This run uses the IHP SG13G2 PDK with a modified .lib file. The gates' delay, capacitance and power values were changed, so the results differ from those of the original IHP SG13G2. The other PDK files (.lef, .gds, wire RC) are unchanged.

$ cat src/rtl/mem_ctrl_pkg.sv
// Shared encodings for the mem_ctrl command sequencer.
// ST_CSUM exists only when MEM_CTRL_CSUM_EN is defined.
package mem_ctrl_pkg;

    localparam logic [1:0] CMD_WRITE = 2'd0;
    localparam logic [1:0] CMD_READ  = 2'd1;
    localparam logic [1:0] CMD_BURST = 2'd2;
    localparam logic [1:0] CMD_RSVD  = 2'd3;

    localparam int BYTES_PER_WORD = 4;

    typedef enum logic [2:0] {
        ST_IDLE,
        ST_WR,
        ST_RD,
        ST_RD_LAT,
        ST_TX
`ifdef MEM_CTRL_CSUM_EN
        , ST_CSUM
`endif
    } state_t;

endpackage

$ cat src/rtl/mem_ctrl_ser.sv
// Word-to-byte serialiser, LSB first, valid/ready output; optional XOR checksum
// byte when MEM_CTRL_CSUM_EN is defined.
module mem_ctrl_ser
    import mem_ctrl_pkg::*;
(
    input  logic        i_clk,
    input  logic        i_nrst,
    input  logic        i_start,
    input  logic        i_load,
    input  logic [31:0] i_word,
    input  logic        i_csum_load,
    output logic        o_tx_valid,
    output logic [7:0]  o_tx_data,
    input  logic        i_tx_ready,
    output logic        o_word_done
);

    localparam logic [1:0] LAST_BYTE = 2'(BYTES_PER_WORD - 1);

    logic [31:0] shift_q;
    logic [1:0]  byte_cnt_q;
    logic        hs;

    // Handshake: a byte is consumed when valid and ready are both high at a clock edge.
    assign hs          = o_tx_valid & i_tx_ready;
    assign o_word_done = hs && (byte_cnt_q == LAST_BYTE);
    assign o_tx_data   = shift_q[7:0];

`ifdef MEM_CTRL_CSUM_EN
    logic [7:0] acc_q;
    logic       csum_phase_q;

    always_ff @(posedge i_clk or negedge i_nrst) begin
        if (!i_nrst) begin
            acc_q        <= 8'h00;
            csum_phase_q <= 1'b0;
        end else begin
            if (i_start)
                acc_q <= 8'h00;
            else if (hs && !csum_phase_q)
                acc_q <= acc_q ^ shift_q[7:0];
            if (i_load)
                csum_phase_q <= 1'b0;
            else if (i_csum_load)
                csum_phase_q <= 1'b1;
        end
    end
`else
    logic unused_csum;
    assign unused_csum = i_csum_load ^ i_start;
`endif

    always_ff @(posedge i_clk or negedge i_nrst) begin
        if (!i_nrst) begin
            shift_q    <= 32'h0;
            byte_cnt_q <= 2'd0;
            o_tx_valid <= 1'b0;
        end else if (i_load) begin
            shift_q    <= i_word;
            byte_cnt_q <= 2'd0;
            o_tx_valid <= 1'b1;
`ifdef MEM_CTRL_CSUM_EN
        end else if (i_csum_load) begin
            // Loaded on the last data handshake, so fold that byte in here.
            shift_q    <= {24'h0, acc_q ^ shift_q[7:0]};
            byte_cnt_q <= LAST_BYTE;
            o_tx_valid <= 1'b1;
`endif
        end else if (hs) begin
            shift_q    <= shift_q >> 8;
            byte_cnt_q <= byte_cnt_q + 2'd1;
            if (byte_cnt_q == LAST_BYTE)
                o_tx_valid <= 1'b0;
        end
    end

endmodule

$ cat src/rtl/mem_ctrl.sv
// Command sequencer between the UART decoder and a single-port RAM; read data
// leaves as a byte stream. MEM_CTRL_CSUM_EN adds a trailing XOR checksum byte.
module mem_ctrl
    import mem_ctrl_pkg::*;
#(
    parameter int ADDR_W  = 8,
    parameter int BURST_W = 8
) (
    input  logic              i_clk,
    input  logic              i_nrst,
    input  logic              i_cmd_valid,
    output logic              o_cmd_ready,
    input  logic [1:0]        i_cmd,
    input  logic [31:0]       i_addr,
    input  logic [31:0]       i_data,
    output logic              o_ram_en,
    output logic              o_ram_we,
    output logic [ADDR_W-1:0] o_ram_addr,
    output logic [31:0]       o_ram_wdata,
    input  logic [31:0]       i_ram_rdata,
    output logic              o_tx_valid,
    output logic [7:0]        o_tx_data,
    input  logic              i_tx_ready,
    output logic              o_err,
    output logic              o_busy
);

    localparam logic [BURST_W:0] ONE_WORD = (BURST_W + 1)'(1);

    state_t           state_q;
    logic [BURST_W:0] words_q;
    logic             accept;
    logic             bad_cmd;
    logic             ser_load;
    logic             csum_load;
    logic             word_done;

    assign o_cmd_ready = (state_q == ST_IDLE);
    assign o_busy      = ~o_cmd_ready;
    assign accept      = i_cmd_valid & o_cmd_ready;
    assign bad_cmd     = (i_addr[31:ADDR_W] != '0) || (i_cmd == CMD_RSVD);
    assign ser_load    = (state_q == ST_RD_LAT);
`ifdef MEM_CTRL_CSUM_EN
    assign csum_load   = (state_q == ST_TX) && word_done && (words_q == ONE_WORD);
`else
    assign csum_load   = 1'b0;
`endif

    always_ff @(posedge i_clk or negedge i_nrst) begin
        if (!i_nrst) begin
            state_q     <= ST_IDLE;
            words_q     <= '0;
            o_ram_en    <= 1'b0;
            o_ram_we    <= 1'b0;
            o_ram_addr  <= '0;
            o_ram_wdata <= 32'h0;
            o_err       <= 1'b0;
        end else begin
            o_err <= 1'b0;
            case (state_q)
                ST_IDLE: begin
                    if (accept) begin
                        if (bad_cmd) begin
                            o_err <= 1'b1;
                        end else begin
                            o_ram_addr  <= i_addr[ADDR_W-1:0];
                            o_ram_wdata <= i_data;
                            o_ram_en    <= 1'b1;
                            if (i_cmd == CMD_WRITE) begin
                                o_ram_we <= 1'b1;
                                state_q  <= ST_WR;
                            end else begin
                                o_ram_we <= 1'b0;
                                words_q  <= (i_cmd == CMD_BURST) ?
                                            {1'b0, i_data[BURST_W-1:0]} + ONE_WORD : ONE_WORD;
                                state_q  <= ST_RD;
                            end
                        end
                    end
                end
                ST_WR: begin
                    o_ram_en <= 1'b0;
                    o_ram_we <= 1'b0;
                    state_q  <= ST_IDLE;
                end
                ST_RD: begin
                    o_ram_en <= 1'b0;
                    state_q  <= ST_RD_LAT;
                end
                ST_RD_LAT: state_q <= ST_TX;
                ST_TX: begin
                    if (word_done) begin
                        words_q <= words_q - ONE_WORD;
                        if (words_q != ONE_WORD) begin
                            o_ram_addr <= o_ram_addr + 1'b1;
                            o_ram_en   <= 1'b1;
                            state_q    <= ST_RD;
                        end else begin
`ifdef MEM_CTRL_CSUM_EN
                            state_q <= ST_CSUM;
`else
                            state_q <= ST_IDLE;
`endif
                        end
                    end
                end
`ifdef MEM_CTRL_CSUM_EN
                ST_CSUM: if (word_done) state_q <= ST_IDLE;
`endif
                default: state_q <= ST_IDLE;
            endcase
        end
    end

    mem_ctrl_ser u_ser (
        .i_clk       (i_clk),
        .i_nrst      (i_nrst),
        .i_start     (accept),
        .i_load      (ser_load),
        .i_word      (i_ram_rdata),
        .i_csum_load (csum_load),
        .o_tx_valid  (o_tx_valid),
        .o_tx_data   (o_tx_data),
        .i_tx_ready  (i_tx_ready),
        .o_word_done (word_done)
    );

endmodule

$ cat config.mk
export PLATFORM = ihp-sg13g2
export DESIGN_NAME = mem_ctrl
export DESIGN_NICKNAME = d
export VERILOG_FILES = /design/src/rtl/mem_ctrl_pkg.sv /design/src/rtl/mem_ctrl_ser.sv /design/src/rtl/mem_ctrl.sv
export SDC_FILE = /design/constraint.sdc
export NUM_CORES = 1
export LEC_CHECK = 0
export BUFFER_PORTS_ARGS = -buffer_cell sg13g2_buf_4
export CAP_MARGIN = 20
export CORE_UTILIZATION = 47
export DETAILED_ROUTE_END_ITERATION = 10
export HOLD_SLACK_MARGIN = 0.15
export LIB_FILES = /design/modified/sg13g2_stdcell_typ_1p20V_25C.lib
export PLACE_DENSITY = 0.78
export SYNTH_ARGS = -nofsm -noshare
export SYNTH_HDL_FRONTEND = slang
export SYNTH_SLANG_ARGS = --single-unit
$ cat constraint.sdc
create_clock -name i_clk -period 2.6 [get_ports i_clk]
set_clock_uncertainty 0.2 [all_clocks]
set_input_delay 0 -clock i_clk [delete_from_list [all_inputs] [get_ports i_clk]]
set_output_delay 0 -clock i_clk [all_outputs]
set_load 0.005 [all_outputs]
$ cat ihp-sg13g2_excerpts/config.mk
# From ihp-sg13g2/config.mk (excerpt)
# The design's config.mk overrides what is set with ?=.
export DONT_USE_CELLS += \
sg13g2_lgcp_1 \
sg13g2_sighold \
sg13g2_slgcp_1 \
sg13g2_dfrbp_2
export MIN_ROUTING_LAYER    ?= Metal2
export MAX_ROUTING_LAYER    ?= Metal5
$ cat ihp-sg13g2_excerpts/tech.lef
# From ihp-sg13g2/lef/sg13g2_tech.lef (excerpt)
LAYER Metal2
  TYPE ROUTING ;
  DIRECTION VERTICAL ;
  PITCH 0.48 ;
  WIDTH 0.20 ;
END Metal2
LAYER Metal3
  TYPE ROUTING ;
  DIRECTION HORIZONTAL ;
  PITCH 0.42 ;
  WIDTH 0.20 ;
END Metal3
LAYER Metal4
  TYPE ROUTING ;
  DIRECTION VERTICAL ;
  PITCH 0.48 ;
  WIDTH 0.20 ;
END Metal4
LAYER Metal5
  TYPE ROUTING ;
  DIRECTION HORIZONTAL ;
  PITCH 0.42 ;
  WIDTH 0.20 ;
END Metal5
# From ihp-sg13g2/lef/sg13g2_stdcell.lef (excerpt)
SITE CoreSite
  CLASS CORE ;
  SIZE 0.48 BY 3.78 ;
END CoreSite
$ cat ihp-sg13g2_excerpts/setRC.tcl
# From ihp-sg13g2/setRC.tcl (excerpt)
# kohm/um and pF/um, for estimates until the routed wires are extracted.
set_layer_rc -layer Metal2 -resistance 2.53519E-03 -capacitance 1.69121E-04
set_layer_rc -layer Metal3 -resistance 1.54329E-03 -capacitance 1.82832E-04
set_layer_rc -layer Metal4 -resistance 6.31424E-04 -capacitance 1.66454E-04
set_layer_rc -layer Metal5 -resistance 6.84051E-04 -capacitance 8.57431E-05
set_wire_rc -signal -resistance 2.07259E-03 -capacitance 1.73072E-04
set_wire_rc -clock -resistance 2.48603E-03 -capacitance 1.44812E-04
$ cat ihp-sg13g2_excerpts/modified/cells.lib
/* Modified .lib (not the original IHP SG13G2 values) */
/* An excerpt, not the whole library; the values are the modified ones that the flow read. Cells:
   for some kinds of gate, the type with the most instances after synthesis of run 1. It also covers
   part of the worst setup path after layout of run 1. Delay tables are given for some arcs of that
   path, cut to the rows and columns near its slews and loads. Where several tables fit an arc's
   edges, the slowest sets its delay; tables that set no delay on this path are left out. Further
   tables are examples, with their first few index points only. Other cells, attributes and tables
   are omitted. */
/* /design/modified/sg13g2_stdcell_typ_1p20V_25C.lib (modified) */
library (sg13g2_stdcell_typ_1p20V_25C) {
  delay_model : table_lookup;
  capacitive_load_unit (1,pf);
  leakage_power_unit : "1pW";
  time_unit : "1ns";
  voltage_unit : "1V";
  input_threshold_pct_fall : 50;
  input_threshold_pct_rise : 50;
  nom_voltage : 1.2;
  output_threshold_pct_fall : 50;
  output_threshold_pct_rise : 50;
  slew_lower_threshold_pct_fall : 20;
  slew_lower_threshold_pct_rise : 20;
  slew_upper_threshold_pct_fall : 80;
  slew_upper_threshold_pct_rise : 80;
  power_lut_template (POWER_7x7ds1) {
    variable_1 : input_transition_time;
    variable_2 : total_output_net_capacitance;
  }
  lu_table_template (TIMING_DELAY_7x7ds1) {
    variable_1 : input_net_transition;
    variable_2 : total_output_net_capacitance;
  }
  power_lut_template (passive_POWER_7x1ds1) {
    variable_1 : input_transition_time;
  }
  cell (sg13g2_a21oi_1) {
    area : 9.072;
    cell_leakage_power : 111.043;
    pin (Y) {
      direction : "output";
      function : "!((A1*A2)+B1)";
    }
    pin (A1) {
      direction : "input";
      capacitance : 0.00406879;
    }
    pin (A2) {
      direction : "input";
      capacitance : 0.00411681;
    }
    pin (B1) {
      direction : "input";
      capacitance : 0.00388569;
    }
  }
  cell (sg13g2_a22oi_1) {
    area : 10.8486;
    pin (Y) {
      direction : "output";
      function : "!((A1*A2)+(B1*B2))";
      timing () {
        related_pin : "A1";
        timing_sense : negative_unate;
        timing_type : combinational;
        when : "(A2 * B1)";
        cell_fall (TIMING_DELAY_7x7ds1) {
          index_1 ("0.3294, 0.6408");
          index_2 ("0.001, 0.0234");
          values ( \
            "0.176481, 0.393132", \
            "0.233012, 0.519395" \
          );
        }
      }
    }
    pin (A1) {
      direction : "input";
      capacitance : 0.00418987;
    }
    pin (A2) {
      direction : "input";
      capacitance : 0.00417918;
    }
    pin (B1) {
      direction : "input";
      capacitance : 0.00410112;
    }
    pin (B2) {
      direction : "input";
      capacitance : 0.00407078;
    }
  }
  cell (sg13g2_and2_1) {
    area : 9.072;
    cell_leakage_power : 140.362;
    pin (X) {
      direction : "output";
      function : "(A*B)";
      timing () {
        related_pin : "A";
        timing_sense : positive_unate;
        timing_type : combinational;
        cell_rise (TIMING_DELAY_7x7ds1) {
          index_1 ("0.0186, 0.0966");
          index_2 ("0.001, 0.0234");
          values ( \
            "0.0676235, 0.137784", \
            "0.100457, 0.17161" \
          );
        }
      }
    }
    pin (A) {
      direction : "input";
      capacitance : 0.00305107;
    }
    pin (B) {
      direction : "input";
      capacitance : 0.00304334;
    }
  }
  cell (sg13g2_buf_1) {
    area : 7.2576;
    cell_leakage_power : 162.166;
    pin (X) {
      direction : "output";
      function : "A";
      timing () {
        related_pin : "A";
        timing_sense : positive_unate;
        timing_type : combinational;
        cell_fall (TIMING_DELAY_7x7ds1) {
          index_1 ("0.3294, 0.6408, 1.263");
          index_2 ("0.001, 0.0234");
          values ( \
            "0.221651, 0.324964", \
            "0.281679, 0.396244", \
            "0.354549, 0.489155" \
          );
        }
      }
    }
    pin (A) {
      direction : "input";
      capacitance : 0.00301031;
    }
  }
  cell (sg13g2_buf_4) {
    area : 14.5152;
    pin (X) {
      direction : "output";
      function : "A";
      timing () {
        related_pin : "A";
        timing_sense : positive_unate;
        timing_type : combinational;
        cell_fall (TIMING_DELAY_7x7ds1) {
          index_1 ("0.0186, 0.0966");
          index_2 ("0.001, 0.0936");
          values ( \
            "0.104282, 0.211499", \
            "0.166741, 0.275642" \
          );
        }
      }
    }
    pin (A) {
      direction : "input";
      capacitance : 0.00492386;
    }
  }
  cell (sg13g2_dfrbpq_1) {
    area : 48.9888;
    cell_leakage_power : 612.619;
    pin (Q) {
      direction : "output";
      function : "IQ";
      timing () {
        related_pin : "CLK";
        timing_sense : non_unate;
        timing_type : rising_edge;
        cell_rise (TIMING_DELAY_7x7ds1) {
          index_1 ("0.0186, 0.0966");
          index_2 ("0.001, 0.0234");
          values ( \
            "0.307935, 0.436465", \
            "0.38195, 0.511613" \
          );
        }
      }
    }
    pin (CLK) {
      direction : "input";
      capacitance : 0.00315744;
      internal_power () {
        rise_power (passive_POWER_7x1ds1) {
          index_1 ("0.0186, 0.0966");
          values ( \
            "0.0108259, 0.0104473" \
          );
        }
      }
    }
    pin (D) {
      direction : "input";
      capacitance : 0.00161837;
    }
    pin (RESET_B) {
      direction : "input";
      capacitance : 0.00579879;
    }
    ff (IQ,IQN) {
      clear : "RESET_B'";
      clocked_on : "CLK";
      next_state : "D";
    }
  }
  cell (sg13g2_dlygate4sd3_1) {
    area : 16.3296;
    pin (X) {
      direction : "output";
      function : "A";
      timing () {
        related_pin : "A";
        timing_sense : positive_unate;
        timing_type : combinational;
        cell_fall (TIMING_DELAY_7x7ds1) {
          index_1 ("0.0186, 0.0966");
          index_2 ("0.001, 0.0234, 0.039");
          values ( \
            "0.599413, 0.729877, 0.795798", \
            "0.671465, 0.801889, 0.866947" \
          );
        }
      }
    }
    pin (A) {
      direction : "input";
      capacitance : 0.00199733;
    }
  }
  cell (sg13g2_inv_1) {
    area : 5.4432;
    cell_leakage_power : 112.146;
    pin (Y) {
      direction : "output";
      function : "!(A)";
      timing () {
        related_pin : "A";
        timing_sense : negative_unate;
        timing_type : combinational;
        cell_rise (TIMING_DELAY_7x7ds1) {
          index_1 ("0.0186, 0.0966, 0.174");
          index_2 ("0.001, 0.0234, 0.039");
          values ( \
            "0.0224155, 0.0925376, 0.139669", \
            "0.0434184, 0.138843, 0.187853", \
            "0.0539106, 0.175523, 0.230248" \
          );
        }
      }
    }
    pin (A) {
      direction : "input";
      capacitance : 0.00344094;
    }
  }
  cell (sg13g2_mux2_1) {
    area : 18.144;
    cell_leakage_power : 312.851;
    pin (X) {
      direction : "output";
      function : "(!S*A0)+(S*A1)";
      timing () {
        related_pin : "A0";
        timing_sense : positive_unate;
        timing_type : combinational;
        cell_rise (TIMING_DELAY_7x7ds1) {
          index_1 ("0.0186, 0.0966, 0.174");
          index_2 ("0.001, 0.0234, 0.039");
          values ( \
            "0.132196, 0.250364, 0.32464", \
            "0.191621, 0.310345, 0.384783", \
            "0.232058, 0.352277, 0.426955" \
          );
        }
      }
      internal_power () {
        related_pin : "S";
        rise_power (POWER_7x7ds1) {
          index_1 ("0.0186, 0.0966");
          index_2 ("0.001, 0.0234, 0.039");
          values ( \
            "0.0056276, 0.00586357, 0.00588062", \
            "0.00557097, 0.00579497, 0.00583118" \
          );
        }
      }
    }
    pin (A0) {
      direction : "input";
      capacitance : 0.00261372;
    }
    pin (A1) {
      direction : "input";
      capacitance : 0.00271153;
    }
    pin (S) {
      direction : "input";
      capacitance : 0.00474729;
    }
  }
  cell (sg13g2_nand2_1) {
    area : 7.2576;
    cell_leakage_power : 121.868;
    pin (Y) {
      direction : "output";
      function : "!(A*B)";
    }
    pin (A) {
      direction : "input";
      capacitance : 0.00300137;
    }
    pin (B) {
      direction : "input";
      capacitance : 0.00309724;
    }
  }
  cell (sg13g2_nand4_1) {
    area : 10.8864;
    pin (Y) {
      direction : "output";
      function : "!(A*B*C*D)";
      timing () {
        related_pin : "B";
        timing_sense : negative_unate;
        timing_type : combinational;
        cell_fall (TIMING_DELAY_7x7ds1) {
          index_1 ("0.0186, 0.0966, 0.174");
          index_2 ("0.001, 0.0234");
          values ( \
            "0.100425, 0.351369", \
            "0.136917, 0.396527", \
            "0.162906, 0.439349" \
          );
        }
      }
    }
    pin (A) {
      direction : "input";
      capacitance : 0.00298587;
    }
    pin (B) {
      direction : "input";
      capacitance : 0.00313075;
    }
    pin (C) {
      direction : "input";
      capacitance : 0.00315023;
    }
    pin (D) {
      direction : "input";
      capacitance : 0.00311931;
    }
  }
  cell (sg13g2_nor2_1) {
    area : 7.2576;
    cell_leakage_power : 125.214;
    pin (Y) {
      direction : "output";
      function : "!(A+B)";
    }
    pin (A) {
      direction : "input";
      capacitance : 0.00337515;
    }
    pin (B) {
      direction : "input";
      capacitance : 0.00324016;
    }
  }
  cell (sg13g2_nor2b_1) {
    area : 9.072;
    pin (Y) {
      direction : "output";
      function : "!(A+!B_N)";
      timing () {
        related_pin : "A";
        timing_sense : negative_unate;
        timing_type : combinational;
        cell_rise (TIMING_DELAY_7x7ds1) {
          index_1 ("0.0966, 0.174, 0.3294");
          index_2 ("0.039, 0.0648");
          values ( \
            "0.337689, 0.508942", \
            "0.377785, 0.548555", \
            "0.455439, 0.63203" \
          );
        }
      }
    }
    pin (A) {
      direction : "input";
      capacitance : 0.00324506;
    }
    pin (B_N) {
      direction : "input";
      capacitance : 0.00251518;
    }
  }
  cell (sg13g2_nor4_2) {
    area : 21.7728;
    pin (Y) {
      direction : "output";
      function : "!(A+B+C+D)";
      timing () {
        related_pin : "B";
        timing_sense : negative_unate;
        timing_type : combinational;
        cell_rise (TIMING_DELAY_7x7ds1) {
          index_1 ("0.0186, 0.0966, 0.174");
          index_2 ("0.001, 0.0468");
          values ( \
            "0.122362, 0.43839", \
            "0.151538, 0.469094", \
            "0.170527, 0.493513" \
          );
        }
      }
    }
    pin (A) {
      direction : "input";
      capacitance : 0.00639236;
    }
    pin (B) {
      direction : "input";
      capacitance : 0.00634605;
    }
    pin (C) {
      direction : "input";
      capacitance : 0.00629599;
    }
    pin (D) {
      direction : "input";
      capacitance : 0.00614271;
    }
  }
  cell (sg13g2_o21ai_1) {
    area : 9.072;
    cell_leakage_power : 243.149;
    pin (Y) {
      direction : "output";
      function : "!((A1+A2)*B1)";
      timing () {
        related_pin : "A1";
        timing_sense : negative_unate;
        timing_type : combinational;
        cell_rise (TIMING_DELAY_7x7ds1) {
          index_1 ("0.0186, 0.0966, 0.174");
          index_2 ("0.001, 0.0234");
          values ( \
            "0.128336, 0.429364", \
            "0.183069, 0.491581", \
            "0.218657, 0.544829" \
          );
        }
      }
      internal_power () {
        related_pin : "B1";
        rise_power (POWER_7x7ds1) {
          index_1 ("0.0186, 0.0966, 0.174");
          index_2 ("0.001, 0.0234");
          values ( \
            "0.00160531, 0.00209212", \
            "0.00145993, 0.00186839", \
            "0.00160048, 0.00173127" \
          );
        }
      }
    }
    pin (A1) {
      direction : "input";
      capacitance : 0.00424815;
    }
    pin (A2) {
      direction : "input";
      capacitance : 0.00420916;
    }
    pin (B1) {
      direction : "input";
      capacitance : 0.00404413;
    }
  }
  cell (sg13g2_or2_1) {
    area : 9.072;
    cell_leakage_power : 189.577;
    pin (X) {
      direction : "output";
      function : "(A+B)";
      timing () {
        related_pin : "A";
        timing_sense : positive_unate;
        timing_type : combinational;
        cell_rise (TIMING_DELAY_7x7ds1) {
          index_1 ("0.0186, 0.0966, 0.174");
          index_2 ("0.001, 0.0234");
          values ( \
            "0.0636944, 0.138245", \
            "0.105689, 0.180832", \
            "0.132772, 0.208896" \
          );
        }
      }
    }
    pin (A) {
      direction : "input";
      capacitance : 0.00303656;
    }
    pin (B) {
      direction : "input";
      capacitance : 0.00282546;
    }
  }
  cell (sg13g2_xnor2_1) {
    area : 14.5152;
    cell_leakage_power : 229.825;
    pin (Y) {
      direction : "output";
      function : "!(A^B)";
      timing () {
        related_pin : "A";
        timing_sense : non_unate;
        timing_type : combinational;
        cell_rise (TIMING_DELAY_7x7ds1) {
          index_1 ("0.0186, 0.0966");
          index_2 ("0.001, 0.0234, 0.039");
          values ( \
            "0.0859458, 0.294536, 0.436628", \
            "0.129462, 0.345361, 0.488029" \
          );
        }
      }
    }
    pin (A) {
      direction : "input";
      capacitance : 0.0059591;
    }
    pin (B) {
      direction : "input";
      capacitance : 0.00539361;
    }
  }
}
(results with the modified .lib)
Use of the excerpt's cells after synthesis of run 1.
Instances and area: dfrbpq_1 (count 90, area of all instances 4409.0 µm²); o21ai_1 (count 67, area of all instances 607.8 µm²); nand2_1 (count 54, area of all instances 391.9 µm²); mux2_1 (count 34, area of all instances 616.9 µm²); a21oi_1 (count 34, area of all instances 308.4 µm²); and2_1 (count 32, area of all instances 290.3 µm²); buf_1 (count 23, area of all instances 166.9 µm²); nor2_1 (count 17, area of all instances 123.4 µm²); inv_1 (count 16, area of all instances 87.1 µm²); a22oi_1 (count 14, area of all instances 151.9 µm²); or2_1 (count 7, area of all instances 63.5 µm²); nor4_2 (count 6, area of all instances 130.6 µm²); buf_4 (count 5, area of all instances 72.6 µm²); xnor2_1 (count 5, area of all instances 72.6 µm²); nand4_1 (count 4, area of all instances 43.5 µm²); nor2b_1 (count 2, area of all instances 18.1 µm²); types not in the excerpt (16) (count 57, area of all instances 749.3 µm²); total (count 467, area of all instances 8304.0 µm²).

Cell delays on the worst setup path of the routed design of run 1. With extracted wires. A load is pins plus wire; the timer also models wire resistance, so a delay can differ from the table's value at that load.

Path type: input to register. Arrival at the input port: 0.0000 ns.

Arcs: dlygate4sd3_1 (pins A to X, edge in and out fall to fall, wire delay to the input 0.0000 ns, slew at the input 0.0000 ns, fanout 1, load capacitance 0.0076 pF, arc delay 0.6208 ns, output arrival 0.6208 ns); buf_4 (pins A to X, edge in and out fall to fall, wire delay to the input 0.0001 ns, slew at the input 0.0831 ns, fanout 4, load capacitance 0.0156 pF, arc delay 0.1730 ns, output arrival 0.7940 ns); nand2_1 (pins A to Y, edge in and out fall to rise, wire delay to the input 0.0000 ns, slew at the input 0.0474 ns, fanout 1, load capacitance 0.0042 pF, arc delay 0.0575 ns, output arrival 0.8514 ns); nand4_1 (pins B to Y, edge in and out rise to fall, wire delay to the input 0.0000 ns, slew at the input 0.0494 ns, fanout 3, load capacitance 0.0227 pF, arc delay 0.3611 ns, output arrival 1.2126 ns); buf_1 (pins A to X, edge in and out fall to fall, wire delay to the input 0.0004 ns, slew at the input 0.3907 ns, fanout 2, load capacitance 0.0135 pF, arc delay 0.2922 ns, output arrival 1.5052 ns); nor4_2 (pins B to Y, edge in and out fall to rise, wire delay to the input 0.0001 ns, slew at the input 0.0984 ns, fanout 8, load capacitance 0.0439 pF, arc delay 0.4488 ns, output arrival 1.9542 ns); nor2_1 (pins B to Y, edge in and out rise to fall, wire delay to the input 0.0006 ns, slew at the input 0.4808 ns, fanout 1, load capacitance 0.0057 pF, arc delay 0.1288 ns, output arrival 2.0836 ns); nor2b_1 (pins A to Y, edge in and out fall to rise, wire delay to the input 0.0001 ns, slew at the input 0.1044 ns, fanout 7, load capacitance 0.0476 pF, arc delay 0.3979 ns, output arrival 2.4816 ns); a22oi_1 (pins A1 to Y, edge in and out rise to fall, wire delay to the input 0.0008 ns, slew at the input 0.4592 ns, fanout 1, load capacitance 0.0055 pF, arc delay 0.2495 ns, output arrival 2.7319 ns).

Data arrival time: 2.7319 ns. Required time: 2.7710 ns. Path slack: 0.0391 ns.

(results with the modified .lib)
==> results of run 1 <==
## cell families (layout without fill, tap and decap cells)
family | count (synthesis) | after routing
buffers and inverters | 57 | 424
multiplexers | 34 | 34
flip-flops | 90 | 90
AND/OR/NAND/NOR | 152 | 152
XOR/XNOR | 9 | 9
AO/OA/AOI/OAI | 125 | 125
## sequential cells by signal, summed over array words and instances (netlist names)
name              cells
u_ser.shift_q        32
o_ram_wdata          32
words_q               9
u_ser.o_tx_valid      1
o_err                 1
o_ram_en              1
state_q               3
o_ram_we              1
u_ser.byte_cnt_q      2
o_ram_addr            8
## power breakdown
| part | switching [uW] | internal [uW] |
|---|---|---|
| logic | 82.8 | 200 |
| clock network | 402 | 491 |
| registers | 0.190 | 1790 |
| total | 485 | 2480 |
## worst paths after layout
kind                                  from           endpoint  slack [ps]  depth (start not counted)
worst max-delay path              i_cmd[1]      o_ram_addr[2]          40                          9
worst min-delay path            i_addr[16]    o_ram_wdata[31]          10                          6
worst max register to register  state_q[2]  u_ser.shift_q[28]          60                          6
worst min register to register  state_q[0]         state_q[1]         370                          1
max in group asynchronous           i_nrst     o_ram_wdata[0]         910                          4
min in group asynchronous           i_nrst  u_ser.shift_q[17]         480                          3
## metrics by stage
stage          hold slack [ps]  util [%]  total power [uW]  instances  area [um2]
2_1_floorplan            -53.2         -              1850        467        8300
3_3_place_gp               109      62.5              1960        650       10600
3_5_place_dp               101      62.5              1960        650       10600
4_1_cts                   -386      77.9              2950        808       13300
5_1_grt                   4.81      80.2              3050        834       13700
6_report                  10.5      80.2              2970        834       13700
## synthesized netlist by cell type, drive strengths merged
master | instances | area, um2
a21o | 6 | 76.2
a21oi | 36 | 337
a221oi | 2 | 29.0
a22oi | 14 | 152
and2 | 32 | 290
and3 | 5 | 63.5
and4 | 2 | 29.0
buf | 41 | 474
dfrbpq | 90 | 4410
inv | 16 | 87.1
mux2 | 34 | 617
nand2 | 56 | 414
nand2b | 4 | 36.3
nand3 | 5 | 45.4
nand3b | 1 | 12.7
nand4 | 4 | 43.5
nor2 | 18 | 134
nor2b | 2 | 18.1
nor3 | 5 | 45.4
nor4 | 10 | 174
o21ai | 67 | 608
or2 | 7 | 63.5
or4 | 1 | 14.5
xnor2 | 5 | 72.6
xor2 | 4 | 58.1
## routing by layer
metal	global-route usage (%)	vias up	wire, um	part of all wire, %
Metal2	31.3	2232	14100	60
Metal3	13.5	212	8270	35
Metal1	-	2408	-	-
Metal5	0	-	0	0
Metal4	0.598	0	1240	5.3
## worst min-delay path, cell delays in order
cell and delay [ps]:
buf_4 110, nor4_2 50, nand4_1 130, nor4_2 130
buf_8 160, mux2_1 230
## timing repair
action	in CTS	in global routing
gates resized for setup	0	14
hold buffers	135	18
hold endpoints to repair	121	70
setup buffers	0	8
setup endpoints to repair	0	40
## final cells by class
type                       instances  area [um2]
clock buffer                      17         392
clock inverter                     6        32.7
fill                             573        3370
inverter                          16        87.1
multi-input combinational        320        3340
sequential                        90        4410
timing repair buffer             385        5390
==> impl_results.md, run 1 <==
- Final Critical Period: ~2600 ps
- Compound-Gate Fraction of Synth Area: ~14%
- Tap Count: 0
- Via/cell ratio: about 5.8
- Per-cell routed wire length: 28.3 um
- Total GRT Usage: 10.8%
- Max-slew headroom: 80.8%
- CTS H-tree lvls: 4
- Clk root buf: buf_4
- CP bufs+invs: 3
- Largest net degree at the start of global routing: 17
- Failing checks: max-fanout violations
- Largest family of logic cells by synthesized area: simple AND/OR/NAND/NOR gates
- Share of cells above drive strength 1: 24.2%
- CTS Buf Count: 17
- Fin nets: 932
- Clk sinks: 90
- # diodes: 0
- IO Pins: 156
- Sequential fraction of the synthesis area: 53.1%
- Final ANT Viol Nets: 0
- Fin. Hold Viols: 0
- Drt total wl: 23600 um
- Initial DRC Count: 391
- Setup violators final: 0
- P_leak: approximately 0.58 uW
- Gr ovfl total: 0
- Most common library cell in the layout ignoring fill and taps: buf_4
- Slowest cell delay on critical path: 620 ps
- Mapped Cells: 467
- Syn avg cell area: approximately 18 um2
- First-pass GRT wire length: 34600 um
- Die Wd: 168 um
- Measured slew at the worst slew-check pin: 481 ps
- Vias post-DR: roughly 4900
- Initial core utilization: 48.8%
- Pwr Density: 217 nW/um2
- Critical Path Sink Type: flop
- Startpoint types: primary input
- Clock transition at path regs: 80 ps
- Clock Latency Late Sink: 680 ps
- CP Cell Sequence: dlygate4sd3_1 -> buf_4 -> nand2_1 -> nand4_1 -> buf_1 -> nor4_2 -> nor2_1 -> nor2b_1 -> a22oi_1
- DIE AREA: 28200 um2
- CTS tree: done
- Distinct cells, synth: 32
- Core ar.: 17000 um2
- Seq cells post-synth: 90
- Status: finished, violations left
- Vias in the first global route: 4805
- Slowest cell on the critical path: dlygate4sd3_1
- Post-synthesis mux area share: 7.43%
- DRC errors left: 0
- CTS max path bufs: 2
- Post-synthesis xor/xnor area fraction: 1.57%
- Initial antenna violation count: 0
- Synthesis-to-finish area growth: 64.5%
- Final HPWL DP: 14700 um
- Hold/Removal Path Class: primary input to flop
- Post-Place Worst Slack: -28.9 ps
- Syn. warnings: 1
- Max-fanout violation count: 1
- F_max: 390 MHz
- Max_cap viols: 0
- PnR worst setup slack: 39.1 ps
- Max Transition Viols Final: 0
- Worst Path Arrival: between 2000 and 3000 ps
- GPL Wtd Cong: 0.534
- Pre-antenna DRT Iters: 4
- Crit-path leading delay family: simple AND/OR/NAND/NOR gates
- Simple-gate area share of the yosys netlist: 16.7%
- Fin crit share: 98.5%
- Worst setup path category: primary input to flop
- Synthesized Nets: 569
- Crit-path max FO: 8
- Peak supply drop: 4.53 mV
- Row count: 34
- Most frequent cells in the layout: buf_4, dlygate4sd3_1, dfrbpq_1
- Setup TNS Final: 0 ps
- Die Y: 168 um
- Req. time, crit path: between 2000 and 3000 ps
- Mapped Area: 8300 um2
- Port Buffers: 155
No activity file was read; power rests on OpenSTA's default activity.
==> inputs of run 2 (changes only) <==
--- a/config.mk
+++ b/config.mk
@@ -5,6 +5,7 @@
 export SDC_FILE = /design/constraint.sdc
 export NUM_CORES = 1
 export LEC_CHECK = 0
+export ABC_AREA = 1
 export BUFFER_PORTS_ARGS = -buffer_cell sg13g2_buf_4
 export CAP_MARGIN = 20
 export CORE_UTILIZATION = 47
(results with the modified .lib)
==> impl_results.md, run 2 <==
- GPL Wtd Cong: 0.582
- CTS H-tree lvls: 4
- Sequential fraction of the synthesis area: 53.7%
- Syn avg cell area: roughly 16 um2
- Count leader, synth: nor2_1
- Per-cell routed wire length: 27.1 um
- Failing checks: max-fanout violations
- CTS max path bufs: 2
- Setup TNS Final: 0 ps
- Busiest layer in global routing: Metal2
- Initial DRC Count: 363
- Tap Count: 0
- Gr ovfl total: 0
- Worst setup path category: primary input to flop
- Clock transition at path regs: roughly 70 ps
- Top flop regs: o_ram_wdata (32), u_ser.shift_q (32), words_q (9)
- Fin nets: 975
- Final std cells w/o fill: 877
- Sw Ratio: between 10% and 20%
- Max-fanout violation count: 1
- Pre-antenna DRT Iters: 5
- Synth area leaders: dfrbpq_1, nor2_1, mux2_1
- CTS Buf Count: 17
- Clk sinks: 90
- Most frequent cells in the layout: buf_4, dlygate4sd3_1, nor2_1
- Drt total wl: 23800 um
- Via/cell ratio: 5.71
- Status: finished, violations left
- Most common library cell in the layout ignoring fill and taps: buf_4
- Top cells by count, synth: nor2_1, dfrbpq_1, inv_1
- Distinct cells, synth: 26
- Metal3 WL: 9020 um
- Setup violators final: 0
- Crit-path max FO: 8
- Seq cells post-synth: 90
- Hold/Removal Path Class: primary input to flop
- Synthesis-to-finish area growth: 64.7%
- Metal4 wire len: 1400 um
- Fin crit share: 97.8%
- Initial antenna violation count: 0
- P_leak: approximately 0.57 uW
- IO Pins: 156
- F_max: 393 MHz
- Yosys top cell area share: between 50% and 60%
- DRC errors left: 0
- Synthesized Nets: 630
- NetSw: 490 uW
- Row count: 34
- Reg power frac: 60.3%
- First-pass GRT wire length: about 35000 um
- Max Transition Viols Final: 0
- Initial core utilization: 48.6%
- Comb power frac: 9.6%
- Clk root buf: buf_4
- Pwr Density: 219 nW/um2
- Port Buffers: ~160
- Share of cells above drive strength 1: approximately 23%
- Largest net degree at the start of global routing: 17
- Total GRT Usage: 11.1%
- Post-Route Utilization: 80.1%
- Fin. Hold Viols: 0
- Clock Latency Late Sink: 670 ps
- Mapped Cells: roughly 530
- Filler cells: 577
- Final HPWL DP: 14300 um
- Clk pwr share: 30.1%
- Vias post-DR: 5010
- Measured slew at the worst slew-check pin: 457 ps
- Peak supply drop: ~4 mV
- Vias in the first global route: about 5000
- Metal4 GRT Util: 0.587%
- Max-slew headroom: 81.8%
- DIE AREA: about 28000 um2
- Dpl cells: 700
- # diodes: 0
- Max_cap viols: 0
- CTS tree: done
- Int Pwr: 2470 uW
- Core ar.: between 15000 and 20000 um2
- Metal2 WL: 13300 um
- Worst Path Arrival: between 2000 and 3000 ps
- Mapped Area: 8220 um2
- Top FF cell, synth: dfrbpq_1
- GR Util Metal2: a little under a third
- Die Y: 167 um
- Startpoint types: primary input
- Final Critical Period: between 2000 and 3000 ps
- Final ANT Viol Nets: 0
- Critical Path Sink Type: flop
- Req. time, crit path: 2830 ps
- Area leader, netlist: dfrbpq_1
- Die Wd: 167 um
- Syn. warnings: 1
- Metal3 Track Usage GR: 14.6%
## run 2: changes by cell type in the layout (fill, tap and decap cells not counted), sizes merged, moves of 10 or more
| cell | previous run | this run |
|---|---|---|
| nor2b | 2 | 13 |
| nor3 | 5 | 24 |
| buf | 249 | 220 |
| and2 | 32 | 8 |
| nor4 | 10 | 0 |
| inv | 22 | 73 |
| nor2 | 18 | 107 |
| o21ai | 67 | 27 |
## run 2: power by group through the flow
stage          clock (uW)  combinational [uW]  sequential [uW]
2_1_floorplan           0                14.1             1830
3_3_place_gp            0                 126             1830
3_5_place_dp            0                 129             1830
4_1_cts               909                 264             1780
5_1_grt               966                 300             1780
6_report              891                 286             1790
## run 2: final timing paths
check	from	end	slack, ps	cells after the start
worst max-delay path	i_cmd_valid	o_ram_wdata[24]	60	8
worst min-delay path	i_data[0]	words_q[0]	190	5
worst max register to register	state_q[1]	o_ram_wdata[24]	150	8
worst min register to register	o_ram_en	o_ram_en	390	2
max in group asynchronous	i_nrst	o_ram_wdata[21]	960	4
min in group asynchronous	i_nrst	o_ram_wdata[4]	220	2
## run 2: metrics by stage
step	instance area (um2)	hold slack, ps	power (uW)	setup WS [ps]
3_3_place_gp	10600	86.1	1950	153
3_5_place_dp	10600	99.2	1960	78.3
6_report	13500	190	2960	57.8
4_1_cts	13400	-102	2960	38.6
2_1_floorplan	8220	-39.1	1840	461
5_1_grt	13500	169	3050	-20.8
## run 2: cell type report
cell class	instances	area [um2]	share of cell area [%]
Clock buffer	17	392	2.90
Timing Repair Buffer	355	5150	38.1
Multi-Input combinational cell	342	3180	23.5
Inverter	67	370	2.73
Clock inverter	6	32.7	0.241
Sequential cell	90	4410	32.6
## run 2: what timing repair did
action	4_1_cts	5_1_grt
setup endpoints to repair	0	31
endpoints found under the hold margin	109	18
resized for setup	0	7
setup buffers	0	2
hold buffers	145	8
## run 2: cells by family after synthesis
kind of cell,share of synthesized area [%]
buf+inv,7.75
xor+xnor,0.530
compound gates,9.18
mux,5.74
simple gates,23.1
flops,53.7
## run 2: routing by layer
metal,share of wire [%],up-vias
Metal5,0.21,-
Metal4,5.9,4
Metal3,38,211
Metal2,56,2346
Metal1,-,2449
## run 2: worst max-delay path, cell delays in order
cell	delay, ps
dlygate4sd3_1	640
buf_4	220
dlygate4sd3_1	650
nand2_2	110
nor3_2	190
buf_2	330
buf_4	310
mux2_1	330
==> inputs of run 3 (changes only) <==
--- a/config.mk
+++ b/config.mk
@@ -8,6 +8,7 @@
 export ABC_AREA = 1
 export BUFFER_PORTS_ARGS = -buffer_cell sg13g2_buf_4
 export CAP_MARGIN = 20
+export CORE_ASPECT_RATIO = 0.5
 export CORE_UTILIZATION = 47
 export DETAILED_ROUTE_END_ITERATION = 10
 export HOLD_SLACK_MARGIN = 0.15
(results with the modified .lib)
==> impl_results.md, run 3 (synthesis gave the netlist of run 2 again) <==
- Die Y: 129 um
- Critical Path Sink Type: flop
- Clk pwr share: 41.8%
- Worst-case hold path end point: u_ser.shift_q[20]
- Die Wd: between 200 and 250 um
- Max_cap viols: 0
- Failing checks: max-fanout violations
- Peak supply drop: about 9.2 mV
- Fin nets: ~940
- Final Critical Period: 2550 ps
- Measured slew at the worst slew-check pin: 462 ps
- Setup TNS Final: 0 ps
- Hold depth: 4
- Clock Latency Late Sink: 620 ps
- Final ANT Viol Nets: 0
- NetSw: about 590 uW
- Startpoint types: primary input
- R2r setup slk: 70 ps
- RSZ-0062 raised after global routing: true
- Drt total wl: ~23000 um
- CTS tree: done
- Clk sinks: 90
- CTS Buf Count: 17
- First-pass GRT wire length: roughly 35000 um
- Top flop regs: o_ram_wdata (32), u_ser.shift_q (32), words_q (9)
- CP Cell Sequence: dlygate4sd3_1 -> buf_4 -> dlygate4sd3_1 -> inv_1 -> nor3_2 -> nand3_1 -> inv_1 -> nand2_2 -> nand2_1 -> nand2_2 -> nand2_1 -> nor2b_1 -> nor2_1
- Worst r2r path cells: 7
- Int Pwr: 2920 uW
- Fin crit share: 98.0%
- DP Area: ~11000 um2
- CTS max path bufs: 2
- Pre-antenna DRT Iters: 5
- Worst setup path category: primary input to flop
- Share of cells above drive strength 1: 24.1%
- Worst r2r dst: words_q[0]
- # diodes: 0
- Initial core utilization: 48.5%
- PnR worst setup slack: between 50 and 60 ps
- Via/cell ratio: ~5.7
- IO Pins: approximately 160
- Slowest cell on the critical path: dlygate4sd3_1
- Total GRT Usage: 11.0%
- DIE AREA: 28500 um2
- Gr ovfl total: 0
- Final std cells w/o fill: 845
- Sw Ratio: 16.7%
- Reg power frac: about half
- Initial antenna violation count: 0
- Metal4 wire len: 1530 um
- GPL Wtd Cong: around 0.51
- Tap Count: 0
- Crit-path max FO: 4
- P_leak: 0.594 uW
- Comb power frac: 7.2%
- Largest net degree at the start of global routing: 17
- Worst Path Arrival: between 2000 and 3000 ps
- DRC errors left: 0
- Metal3 WL: 7620 um
- Most common library cell in the layout ignoring fill and taps: buf_4
- Clock transition at path regs: 70 ps
- Final HPWL DP: about 14000 um
- Slowest cell delay on critical path: about 640 ps
- Post-Place Worst Slack: around 80 ps
- RR Startpoint: state_q[2]
- Vias in the first global route: 4925
- Clk root buf: buf_8
- Max Transition Viols Final: 0
- Synthesis-to-finish area growth: 62.3%
- Max-slew headroom: 81.6%
- Req. time, crit path: between 2000 and 3000 ps
- Initial DRC Count: 318
- F_max: 392 MHz
- Dpl cells: 700
- Vias post-DR: 4809
- Most frequent cells in the layout: buf_4, dlygate4sd3_1, nor2_1
- Worst hold start: i_ram_rdata[20]
- Metal2 WL: approximately 14000 um
- Pwr Density: 263 nW/um2
- Row count: 24
- Per-cell routed wire length: around 27 um
- Setup violators final: 0
- Status: finished, violations left
- Port Buffers: 155
- Max-fanout violation count: 1
- Core ar.: 16900 um2
- Hold/Removal Path Class: primary input to flop
- CTS H-tree lvls: 4
- Fin. Hold Viols: 0
- Finished Cell Area: 13300 um2
==> run 3: power groups by stage <==
stage | combinational, uW | sequential (uW) | clock [uW]
after floorplan | 14.1 | 1830 | 0
after global placement | 126 | 1830 | 0
after detailed placement | 128 | 1830 | 0
after CTS | 242 | 1790 | 1480
after global routing | 266 | 1790 | 1540
final | 253 | 1790 | 1470
==> run 3: layout make-up <==
class / count / area [um2]
Clock buffer: 17 / 749
Inverter: 67 / 368
Sequential cell: 90 / 4410
Multi-Input combinational cell: 342 / 3190
Timing Repair Buffer: 323 / 4590
Fill cell: 606 / 3600
Clock inverter: 6 / 32.7
==> run 3: how the worst max path moves through the flow <==
stage                      endpoint  slack, ps       start
floorplan                words_q[8]        460  state_q[1]
global placement     o_ram_wdata[9]        130  state_q[1]
detailed placement  o_ram_wdata[13]         80  state_q[1]
CTS                 o_ram_wdata[13]         40  state_q[1]
global route             words_q[7]        -60  state_q[1]
finish                   words_q[7]         50   i_data[3]
==> run 3: what timing repair did <==
item	in CTS	in global routing
hold buffers	119	0
gates resized for setup	0	12
endpoints found under the setup margin	0	31
setup buffers	0	3
endpoints found under the hold margin	120	0
==> run 3: per-layer routing <==
layer	global-route usage, %	vias up	part of all wire (%)
Metal1	-	2386	-
Metal2	31.8	2241	60
Metal3	13.5	178	33
Metal4	1.04	4	6.6
Metal5	0	-	0.12
==> run 3: critical path: cells and delay by family <==
family | cells | cell delay, ps
buffers and inverters | 5 | 1650
and+or+nand+nor | 8 | 1050
==> run 3: stage by stage <==
step           power [uW]  util, %  hold WS (ps)
2_1_floorplan        1840        -         -39.1
3_3_place_gp         1950     62.3          96.5
3_5_place_dp         1950     62.3          95.9
4_1_cts              3510     78.4           152
5_1_grt              3600     78.7           175
6_report             3510     78.7           177
